==> src/rtl/mdac_code_loader.sv <==
// Serial-to-parallel DAC code loader: captures an MSB-first frame framed by sen,
// holds the assembled code until the downstream stage accepts it, and flags framing errors.
module mdac_code_loader #(
  parameter int unsigned WIDTH = 8
) (
  input  logic             clk,
  input  logic             reset,
  input  logic             sen,
  input  logic             sdi,
  input  logic             out_ready,
  input  logic             err_clr,
  output logic [WIDTH-1:0] code_out,
  output logic             out_valid,
  output logic             busy,
  output logic             err_short,
  output logic             err_overrun
);

  localparam int unsigned CntW = $clog2(WIDTH + 1);
  localparam logic [CntW-1:0] LastCnt = CntW'(WIDTH - 1);

  typedef enum logic [1:0] {StIdle, StShift, StHold} state_e;

  state_e             r_state, w_state;
  logic               r_sen_d;
  logic [WIDTH-1:0]   r_shift, w_shift;
  logic [CntW-1:0]    r_cnt, w_cnt;
  logic [WIDTH-1:0]   r_code, w_code;
  logic               r_valid, w_valid;
  logic               r_busy, w_busy;
  logic               r_err_short, w_err_short;
  logic               r_err_ovr, w_err_ovr;
  logic               w_frame_start;
  logic               w_set_short;
  logic               w_set_ovr;
  logic [WIDTH-1:0]   w_shifted;

  assign w_frame_start = sen & ~r_sen_d;
  assign w_shifted     = {r_shift[WIDTH-2:0], sdi};

  always_comb begin
    w_state     = r_state;
    w_shift     = r_shift;
    w_cnt       = r_cnt;
    w_code      = r_code;
    w_valid     = r_valid;
    w_set_short = 1'b0;
    w_set_ovr   = 1'b0;
    unique case (r_state)
      StIdle: begin
        if (w_frame_start) begin
          w_shift = {{(WIDTH-1){1'b0}}, sdi};
          w_cnt   = CntW'(1);
          w_state = StShift;
        end
      end
      StShift: begin
        if (sen) begin
          w_shift = w_shifted;
          if (r_cnt == LastCnt) begin
            w_code  = w_shifted;
            w_valid = 1'b1;
            w_cnt   = '0;
            w_state = StHold;
          end else begin
            w_cnt = r_cnt + CntW'(1);
          end
        end else begin
          // Early sen drop: partial word is discarded, previous code kept.
          w_set_short = 1'b1;
          w_shift     = '0;
          w_cnt       = '0;
          w_state     = StIdle;
        end
      end
      StHold: begin
        // sdi is ignored here; a rising sen on the accepting edge is not a frame start.
        w_set_ovr = sen;
        if (r_valid && out_ready) begin
          w_valid = 1'b0;
          w_state = StIdle;
        end
      end
      default: w_state = StIdle;
    endcase
    w_busy      = (w_state != StIdle);
    w_err_short = w_set_short | (r_err_short & ~err_clr);
    w_err_ovr   = w_set_ovr | (r_err_ovr & ~err_clr);
  end

  always_ff @(posedge clk or negedge reset) begin
    if (!reset) begin
      r_state     <= StIdle;
      r_sen_d     <= 1'b0;
      r_shift     <= '0;
      r_cnt       <= '0;
      r_code      <= '0;
      r_valid     <= 1'b0;
      r_busy      <= 1'b0;
      r_err_short <= 1'b0;
      r_err_ovr   <= 1'b0;
    end else begin
      r_state     <= w_state;
      r_sen_d     <= sen;
      r_shift     <= w_shift;
      r_cnt       <= w_cnt;
      r_code      <= w_code;
      r_valid     <= w_valid;
      r_busy      <= w_busy;
      r_err_short <= w_err_short;
      r_err_ovr   <= w_err_ovr;
    end
  end

  assign code_out    = r_code;
  assign out_valid   = r_valid;
  assign busy        = r_busy;
  assign err_short   = r_err_short;
  assign err_overrun = r_err_ovr;

endmodule

==> config.mk <==
export PLATFORM = asap7
export DESIGN_NAME = mdac_code_loader
export DESIGN_NICKNAME = d
export VERILOG_FILES = /design/src/rtl/mdac_code_loader.sv
export SDC_FILE = /design/constraint.sdc
export NUM_CORES = 1
export LEC_CHECK = 0
export BUFFER_PORTS_ARGS = -buffer_cell BUFx2_ASAP7_75t_R
export CORE_AREA = 1 1 8 9.6
export CORNER = TC
export DETAILED_ROUTE_END_ITERATION = 12
export DIE_AREA = 0 0 9 10.6
export GPL_TIMING_DRIVEN = 0
export PLACE_DENSITY = 0.54
export SETUP_SLACK_MARGIN = 50.0
export SLEW_MARGIN = 20
export SYNTH_ARGS = -nofsm -noshare
export SYNTH_HDL_FRONTEND = slang
export SYNTH_SLANG_ARGS = --single-unit
==> constraint.sdc <==
# times in ps, capacitances in fF
create_clock -name clk -period 500 [get_ports clk]
set_input_delay 25 -clock clk [delete_from_list [all_inputs] [get_ports clk]]
set_output_delay 25 -clock clk [all_outputs]
set_load 0.5 [all_outputs]
==> results of run 1 <==
-- through the flow --
stage                     setup slack [ps]  power [mW]  hold slack [ps]  instances
final                                  243       0.113             8.97        219
after global routing                   237       0.119             8.05        219
after CTS                              240       0.115            0.246        218
after detailed placement               249      0.0843             37.7        208
after global placement                 250      0.0840             37.3        208
after floorplan                        261      0.0767             3.84        129
-- metal layers --
metal  vias up  part of all wire [%]  track usage (%)  routed length (um)
M7           -                     0                0                   0
M6           0                     0                0                   0
M5           0                   3.7             1.53                  10
M4          14                   6.7            0.885                  18
M3          41                    54             8.40                 144
M2         578                    35             7.14                  94
M1         417                     -                -                   -
-- cell usage in the layout, fill, tap and decap left out --
| master | count |
|---|---|
| OAI21x1 | 3 |
| OR2x2 | 2 |
| AOI21x1 | 9 |
| BUFx2 | 28 |
| NOR2x1 | 2 |
| OR3x1 | 2 |
| OAI22x1 | 6 |
| BUFx6f | 2 |
| INVx1 | 19 |
| OA21x2 | 3 |
| DFFASRHQNx1 | 26 |
| OR5x1 | 1 |
| NAND2x1 | 6 |
| AO32x1 | 2 |
| AND2x4 | 1 |
| AND2x2 | 9 |
| AND3x1 | 1 |
| AO21x1 | 5 |
| AO21x2 | 1 |
| BUFx8 | 1 |
| OR4x1 | 1 |
| TIEHIx1 | 26 |
| OA211x2 | 1 |
-- what timing repair did --
item	CTS	global route
hold buffers	6	1
endpoints found under the setup margin	0	0
setup buffers	0	0
endpoints found under the hold margin	34	3
-- power breakdown --
group          total (mW)  switching [mW]  leakage (nW)  internal (mW)
clock              0.0302          0.0173         0.443         0.0129
sequential         0.0576         0.00513          4.39         0.0525
combinational      0.0254          0.0126          9.99         0.0128
total               0.113          0.0351          14.8         0.0782
-- sequential cells by signal, summed over array words and instances (netlist names) --
register	flops
code_out	8
r_state	2
out_valid	1
err_overrun	1
r_shift	7
err_short	1
busy	1
r_sen_d	1
r_cnt	4
-- cell type report --
cell class / count / area, sq um
Clock buffer: 4 / 0.394
Fill cell: 298 / 36.4
Timing Repair Buffer: 24 / 1.75
Tie cell: 26 / 1.14
Multi-Input combinational cell: 55 / 5.76
Tap cell: 62 / 1.81
Buffer: 3 / 0.365
Sequential cell: 26 / 9.86
Inverter: 19 / 0.831
-- cells by family after synthesis --
logic type / synth area share, %
AO/OA/AOI/OAI: 20.6
flip-flops: 58.5
buffers and inverters: 7.09
other: 0.260
AND/OR/NAND/NOR: 13.6
-- path summary, 6_finish.rpt --
path,from,end,depth (start not counted)
max in group asynchronous,reset,err_short$_DFF_PN0_,3
worst max-delay path,r_cnt[1]$_DFFE_PN0P_,code_out[0]$_DFFE_PN0P_,4
worst max register to register,r_cnt[1]$_DFFE_PN0P_,code_out[0]$_DFFE_PN0P_,4
min in group asynchronous,reset,code_out[3]$_DFFE_PN0P_,3
worst min-delay path,err_clr,err_overrun$_DFF_PN0_,4
worst min register to register,r_cnt[3]$_DFFE_PN0P_,r_cnt[3]$_DFFE_PN0P_,1
-- worst min-delay path, delay by kind of cell --
kind | cells | cell delay, ps
compound gates | 1 | 19
buf+inv | 3 | 35
==> results.toml, run 1 <==
[synth]
syn_inst = 104
ys_seq_area_share_pct = 58.5
synth_common_cells = "DFFASRHQNx1, INVx1, AND2x2, AOI21x1"
ys_ff_latch = 26
yosysMostFrequentCell = "DFFASRHQNx1"
yosys_warnings = 1
dominantRegCellSynth = "DFFASRHQNx1"
avgSynthCellArea_sq_um = 0.162
synth_top_area_share_pct = 58.5
async_flop_share_pct = 100
netlist_area_sq_um = 16.9
yosysTopAreaCell = "DFFASRHQNx1"
yosysUniqueCellTypes = 22
synth_area_leaders = "DFFASRHQNx1, AOI21x1, OAI22x1"

[routing]
wl_um = 268
wl_per_cell_um = 1.22
drtIter0Drc = 31
vias = 1050
post_drt_via_cell_ratio = 4.79
drt_pass1_iterations = 3
ant_nets = 0
drc = 0

[pwr]
ir_drop_mv = 1.26
power.density_cell_area_nw_per_um2 = 5170
p_leak_nw = 14.8

[grt]
grt_util_all_layers_pct = 3.72
grt_pass1_vias = 1043
grt_pass1_wl_um = 450
grt-ovfl-total = 0
grt_max_degree = 27

[die]
design.die.area_sq_um = 95.4
initial_core_util_pct = 28.9
core-area_sq_um = 58.3
core.rowCount = 31
die_w_um = 9
num_io_pins = 18
die_h_um = 10.6

[worst_hold_path]
hp-class = "in2reg"

[clock_network]
clockBufferDepth = 2
cts_made_buffers = 3
cts-root-buf = "BUFx2"
cts_resized = 0
cts_sinks = 26
insertion_delay_ps = 49
cts_htree_levels = 1
cts_tree = "done"
clk_pin_slew_worst_paths_ps = 42

[timing]
slew_violations = 0
setup_violations = 0
grt_setup_unrepaired = "no"
fin_skew_ps = 5.14
tightest_slew_ps = 110
finalHoldViolations = 0
min_period_ps = 257
fmax_mhz = 3900
timing.setup.tns_ps = 0
relSlewSlack_pct = 65.5
min_period_over_period_pct = 51.3

[critical_path]
cp.required_ps = 534
critPathLaunchType = "register"
cp_slowest_cell = "DFFASRHQNx1"
cpLargestDelayFamily = "simple AND/OR/NAND/NOR gates"
rrSetupSlack_ps = 243
crit_fanout = 9
criticalPathCategory = "reg2reg"
worstPathCellList = "OR2x2 > OR3x1 > NOR2x1 > AO21x2"
worst_path_largest_cell_delay_ps = 86
critPathArrivalTime_ps = 290
critPathBufInv = 0
endpoint_kind = "register"

[job]
max-cap-violations = 0

[layout]
antenna_cells = 0
final_cell_area_sq_um = 21.9
area_delta_synth_final_pct = 29.9
nNetsFinal = 164
fin_util_pct = 37.6
layout-drive-gt1-share_pct = 30.6

[placed_design]
dp_hpwl_um = 196
place_area_sq_um = 21.0
place_congestion = 0.510
io_buffers = 17

[outcome]
status = "finished, final reports clean"
Power figures use the tool's default switching activity.
==> run 2, diff against run 1 <==
--- a/config.mk
+++ b/config.mk
@@ -5,13 +5,14 @@
 export SDC_FILE = /design/constraint.sdc
 export NUM_CORES = 1
 export LEC_CHECK = 0
+export ABC_AREA = 1
 export BUFFER_PORTS_ARGS = -buffer_cell BUFx2_ASAP7_75t_R
-export CORE_AREA = 1 1 8 9.6
+export CORE_AREA = 1 1 8.7 10.4
 export CORNER = TC
 export DETAILED_ROUTE_END_ITERATION = 12
-export DIE_AREA = 0 0 9 10.6
+export DIE_AREA = 0 0 9.7 11.4
 export GPL_TIMING_DRIVEN = 0
-export PLACE_DENSITY = 0.54
+export PLACE_DENSITY = 0.55
 export SETUP_SLACK_MARGIN = 50.0
 export SLEW_MARGIN = 20
 export SYNTH_ARGS = -nofsm -noshare
==> constraint.sdc (replaced) <==
# times in ps, capacitances in fF
create_clock -name clk -period 230 [get_ports clk]
set_input_delay 11.5 -clock clk [delete_from_list [all_inputs] [get_ports clk]]
set_output_delay 11.5 -clock clk [all_outputs]
set_load 0.5 [all_outputs]
==> run 2 against run 1 <==
Compared with the run above:
- register-to-register slack worse by 210 ps
- sequential power up 88%
- wire length increased by 31%
- clock-buffer cell count unchanged
==> results.toml, run 2 <==
[outcome]
status = "finished, final reports clean"

[timing]
fmax_mhz = 4970
min_period_over_period_pct = 87.5
fin_ws_ps = 28.7
grt_setup_unrepaired = "yes"
timing.setup.tns_ps = 0
finalHoldViolations = 0
relSlewSlack_pct = 64.1
setup_violations = 0
tightest_slew_ps = 115
slew_violations = 0
min_period_ps = 201
fin_skew_ps = 4.94

[placed_design]
place_area_sq_um = 24.7
place_congestion = 0.505
io_buffers = 17
place_inst = 242
dpl_worst_slack_ps = 3.85
dp_hpwl_um = 221

[layout]
nNetsFinal = 220
largest_register_ffs = 8
final_cell_mix = "BUFx2, DFFASRHQNx1, TIEHIx1"
final_cells = 281
area_delta_synth_final_pct = 40.8
multi_input_area_sq_um = 8.75
final_cell_area_sq_um = 28.6
antenna_cells = 0
fillers = 387
ff_latch_area_sq_um = 9.86
layout_commonest_cell = "BUFx2"
layout-drive-gt1-share_pct = 39.0

[synth]
ys_ff_latch = 26
async_flop_share_pct = 100
synth_compound_area_share_pct = 18.6
synth-xor-area-share_pct = 0.789
yosysTopAreaCell = "DFFASRHQNx1"
syn_inst = 132
avgSynthCellArea_sq_um = 0.154
dominantRegCellSynth = "DFFASRHQNx1"
synth-simple-area-share_pct = 21.4
synth_area_leaders = "DFFASRHQNx1, OAI21x1, NAND3x1"
synth_top_area_share_pct = 48.5
yosysUniqueCellTypes = 22
ys_seq_area_share_pct = 48.5
synth_comb_area_leader = "simple AND/OR/NAND/NOR gates"
synth_common_cells = "DFFASRHQNx1, INVx1, OAI21x1"
yosysMostFrequentCell = "DFFASRHQNx1"
yosys_warnings = 1
synth_fa_ha_area_share_pct = 0
netlist_area_sq_um = 20.3

[die]
design.die.area_sq_um = 111
die_h_um = 11.4
core.rowCount = 34
core-area_sq_um = 70.4
initial_core_util_pct = 28.9
die_w_um = 9.70
num_io_pins = 18

[clock_network]
cts-root-buf = "BUFx2"
cts_made_buffers = 3
cts_tree = "done"
cts_htree_levels = 1
clk_pin_slew_worst_paths_ps = 45
insertion_delay_ps = 51
cts_sinks = 26
clockBufferDepth = 2

[job]
max-cap-violations = 0

[routing]
m3_length_um = 179
drtIter0Drc = 17
drc = 0
wl_um = 350
post_drt_via_cell_ratio = 4.81
wl_m4_um = 16
drt_pass1_iterations = 4
vias = 1352
wl_per_cell_um = 1.25
m2Wirelength_um = 146
ant_nets = 0

[pwr]
p_leak_nw = 21.6
ir_drop_mv = 2.31
total_power_uw = 281
power.density_cell_area_nw_per_um2 = 9820

[worst_hold_path]
hp-class = "in2async"

[grt]
grt_pass1_vias = 1334
grt_pass1_wl_um = 621
grt_util_all_layers_pct = 4.26
grt-ovfl-total = 0
grt_max_degree = 27

[critical_path]
cp.required_ps = 266
criticalPathCategory = "reg2reg"
critPathLaunchType = "register"
critPathArrivalTime_ps = 237
crit_fanout = 5
endpoint_kind = "register"
==> run 2: cell types whose count changed after synthesis, sizes merged, moves of 2 or more <==
cell,before,now
AO21,6,1
OA21,3,1
AND2,10,1
NOR2,2,9
OR3,2,0
INV,19,33
NAND3,0,8
NAND2,6,18
AOI21,9,6
OAI21,3,14
OR2,2,0
==> run 2: through the flow <==
step	hold WS, ps	utilization, %
floorplan	-9.66	-
global placement	27.4	35.1
detailed placement	27.1	35.1
CTS	1.41	40.1
global route	1.67	40.7
finish	0.483	40.7
==> run 2: path summary, 6_finish.rpt <==
check	depth (start not counted)	endpoint	slack, ps	startpoint
max in group asynchronous	3	r_cnt[2]$_DFFE_PN0P_	199	reset
setup reg to reg	5	code_out[2]$_DFFE_PN0P_	29	r_cnt[0]$_DFFE_PN0P_
hold reg to reg	1	r_shift[6]$_DFFE_PN0P_	54	r_shift[6]$_DFFE_PN0P_
min in group clk	5	r_shift[0]$_DFFE_PN0P_	2	sdi
hold / removal	3	code_out[7]$_DFFE_PN0P_	0.5	reset
setup / recovery	5	code_out[2]$_DFFE_PN0P_	29	r_cnt[0]$_DFFE_PN0P_
==> run 2: repair_timing <==
action | CTS | global route
endpoints found under the setup margin | 23 | 25
resized for setup | 9 | 4
pin swaps | 24 | 6
hold buffers | 10 | 0
cloned | 2 | 0
hold endpoints to repair | 34 | 0
setup buffers | 20 | 3
==> run 2: cell families (layout without fill, tap and decap cells) <==
group / count (synthesis) / count (layout)
AO/OA/AOI/OAI: 31 / 31
other: 1 / 26
XOR/XNOR: 1 / 1
AND/OR/NAND/NOR: 37 / 39
buffers and inverters: 36 / 90
flip-flops: 26 / 26
==> run 2: worst max-delay path, cell delays in order, from the launching register on <==
cell,delay [ps]
DFFASRHQNx1,89
INVx2,22
NAND2x2,17
NOR2x2,25
NAND3x1,20
NAND2x2,12
==> run 2: metal layers <==
metal  track usage, %  vias up  part of all wire (%)
M7                  0        -                     0
M1                  -      547                     -
M6                  0        0                     0
M3               9.14       37                    51
M4               1.18        9                   4.6
M2               9.36      759                    42
M5              0.925        0                   2.0
==> run 2: area by class of cell <==
class / count / area share [%]
flip-flops and latches: 26 / 34.4
multi-input cells: 71 / 30.5
repair buffers: 50 / 14.9
well taps: 68 / 6.92
inverters: 33 / 5.91
tie cells: 26 / 3.97
plain buffers: 3 / 1.93
clock buffers: 4 / 1.37
==> run 2: report_power, final <==
part / total [mW] / switching (mW) / leakage, nW / internal [mW]
registers: 0.108 / 0.00870 / 3.91 / 0.0988
clock network: 0.0691 / 0.0409 / 0.443 / 0.0282
logic: 0.105 / 0.0564 / 17.2 / 0.0482
total: 0.281 / 0.106 / 21.6 / 0.175
==> run 3, diff against run 2 <==
--- a/config.mk
+++ b/config.mk
@@ -5,14 +5,14 @@
 export SDC_FILE = /design/constraint.sdc
 export NUM_CORES = 1
 export LEC_CHECK = 0
-export ABC_AREA = 1
 export BUFFER_PORTS_ARGS = -buffer_cell BUFx2_ASAP7_75t_R
-export CORE_AREA = 1 1 8.7 10.4
+export CORE_AREA = 1 1 8 9.6
 export CORNER = TC
 export DETAILED_ROUTE_END_ITERATION = 12
-export DIE_AREA = 0 0 9.7 11.4
+export DIE_AREA = 0 0 9 10.6
 export GPL_TIMING_DRIVEN = 0
 export PLACE_DENSITY = 0.55
+export RECOVER_POWER = 100
 export SETUP_SLACK_MARGIN = 50.0
 export SLEW_MARGIN = 20
 export SYNTH_ARGS = -nofsm -noshare
==> run 3 against run 2 <==
Compared with the run above:
- first-iteration DRC count increased by 82%
- largest power group unchanged
- hold slack improved by 1.6 ps
- sequential power increased by 14%
- via count down 18%
- critical path type unchanged
==> results.toml, run 3 (synthesis results as in run 1) <==
[clock_network]
clk_pin_slew_worst_paths_ps = 41
clockBufferDepth = 2
cts_tree = "done"
cts_sinks = 26
cts-root-buf = "BUFx2"
cts_made_buffers = 3
insertion_delay_ps = 49
cts_htree_levels = 1

[critical_path]
cp.depth = 5
cp_slowest_cell = "DFFASRHQNx1"
worstPathCellList = "OR2x2 > OR5x1 > BUFx6f > AND2x2 > AOI21x1"
rrSetupSlack_ps = 5
r2r-end = "code_out[2]$_DFFE_PN0P_"
cp-endpoint = "code_out[2]$_DFFE_PN0P_"
critPathBufInv = 1
rr_startpoint = "r_cnt[0]$_DFFE_PN0P_"
cp.required_ps = 260
rr_worst_depth = 5
endpoint_kind = "register"
cpLargestDelayFamily = "simple AND/OR/NAND/NOR gates"
worst_path_largest_cell_delay_ps = 69
critPathLaunchType = "register"
criticalPathCategory = "reg2reg"
crit_fanout = 9
setup.worst_path.start = "r_cnt[0]$_DFFE_PN0P_"
critPathArrivalTime_ps = 255

[timing]
min_period_over_period_pct = 97.8
min_period_ps = 225
tightest_slew_ps = 113
fin_skew_ps = 5.06
slew_violations = 0
fmax_mhz = 4440
relSlewSlack_pct = 64.6
finalHoldViolations = 0
timing.setup.tns_ps = 0
grt_setup_unrepaired = "yes"
setup_violations = 0

[routing]
drc = 0
vias = 1112
drt_pass1_iterations = 2
wl_m4_um = 14
m3_length_um = 159
ant_nets = 0
wl_um = 291
wl_per_cell_um = 1.23
post_drt_via_cell_ratio = 4.69
m2Wirelength_um = 103
drtIter0Drc = 31

[layout]
layout_commonest_cell = "BUFx2"
antenna_cells = 0
final_cell_mix = "BUFx2, DFFASRHQNx1, TIEHIx1"
multi_input_area_sq_um = 5.92
fin_util_pct = 40.3
fillers = 313
largest_register_ffs = 8
layout-drive-gt1-share_pct = 38.3
area_delta_synth_final_pct = 39.5
nNetsFinal = 183
ff_latch_area_sq_um = 9.86

[placed_design]
place_congestion = 0.481
io_buffers = 17
dp_hpwl_um = 198

[die]
core.rowCount = 31
die_h_um = 10.6
core-area_sq_um = 58.3
initial_core_util_pct = 28.9
num_io_pins = 18
die_w_um = 9
design.die.area_sq_um = 95.4

[job]
max-cap-violations = 0

[pwr]
ir_drop_mv = 2.21
comb_power_share_pct = 28.9
p_leak_nw = 17.3
p_sw_uw = 78.1
clock_power_share_pct = 20.6
p_sw_share_pct = 32.1
intPower_uw = 165
seqPwrFrac_pct = 50.4
power.density_cell_area_nw_per_um2 = 10400

[worst_hold_path]
hp-class = "in2reg"

[outcome]
status = "finished, final reports clean"

[grt]
grt_max_degree = 27
grt_util_all_layers_pct = 4.06
grt_pass1_wl_um = 491
grt-ovfl-total = 0
grt_pass1_vias = 1117
[run 3: per-stage QoR]
stage	setup slack (ps)	instances	hold WS [ps]	instance area, sq um	power, mW
floorplan	-5.41	129	-9.66	18.1	0.168
global placement	-14.8	208	23.8	21.1	0.183
detailed placement	-18.1	208	24.0	21.1	0.184
CTS	4.71	231	1.59	23.0	0.243
global route	-0.476	237	1.60	23.5	0.254
finish	5.01	237	2.06	23.5	0.244
[run 3: power by group through the flow]
| stage | Clock [mW] | Sequential [mW] | Combinational [mW] |
|---|---|---|---|
| 4_1_cts | 0.0518 | 0.123 | 0.0687 |
| 2_1_floorplan | 0 | 0.128 | 0.0397 |
| 3_5_place_dp | 0 | 0.129 | 0.0550 |
| 3_3_place_gp | 0 | 0.129 | 0.0544 |
| 6_report | 0.0502 | 0.123 | 0.0705 |
| 5_1_grt | 0.0552 | 0.124 | 0.0749 |
[run 3: area by class of cell]
cell class	count	area share [%]
buffer	3	1.86
clock buffer	3	0.930
inverter	19	3.53
multi-input combinational	56	25.2
sequential	26	41.9
tap	62	7.69
tie	26	4.84
timing repair buffer	42	14.1
[run 3: worst reg2reg max path, stage by stage (launching register included)]
cell,delay [ps]
DFFASRHQNx1,69
OR2x2,30
OR5x1,48
BUFx6f,24
AND2x2,22
AOI21x1,12
[run 3: metal layers]
| metal | track usage, % | share of wire, % | up-vias |
|---|---|---|---|
| M2 | 8.00 | 35 | 606 |
| M6 | 0 | 0 | 0 |
| M7 | 0 | 0 | - |
| M1 | - | - | 455 |
| M4 | 0.663 | 4.8 | 13 |
| M5 | 1.89 | 4.8 | 0 |
| M3 | 9.06 | 55 | 38 |
[run 3: worst min-delay path by stage]
stage	startpoint	endpoint	slack, ps	cells past startpoint
global placement	sen	r_sen_d$_DFF_PN0_	24	1
floorplan	reset	busy$_DFF_PN0_	-10	0
CTS	out_ready	out_valid$_DFFE_PN0P_	2	4
global route	out_ready	out_valid$_DFFE_PN0P_	2	4
finish	out_ready	out_valid$_DFFE_PN0P_	2	4
detailed placement	sen	r_sen_d$_DFF_PN0_	24	1
[run 3: repair_timing]
item | CTS | global route
setup buffers | 7 | 6
gates resized for setup | 3 | 2
cloned | 2 | 0
hold endpoints to repair | 34 | 0
hold buffers | 11 | 0
endpoints found under the setup margin | 24 | 24
pin swaps | 4 | 3
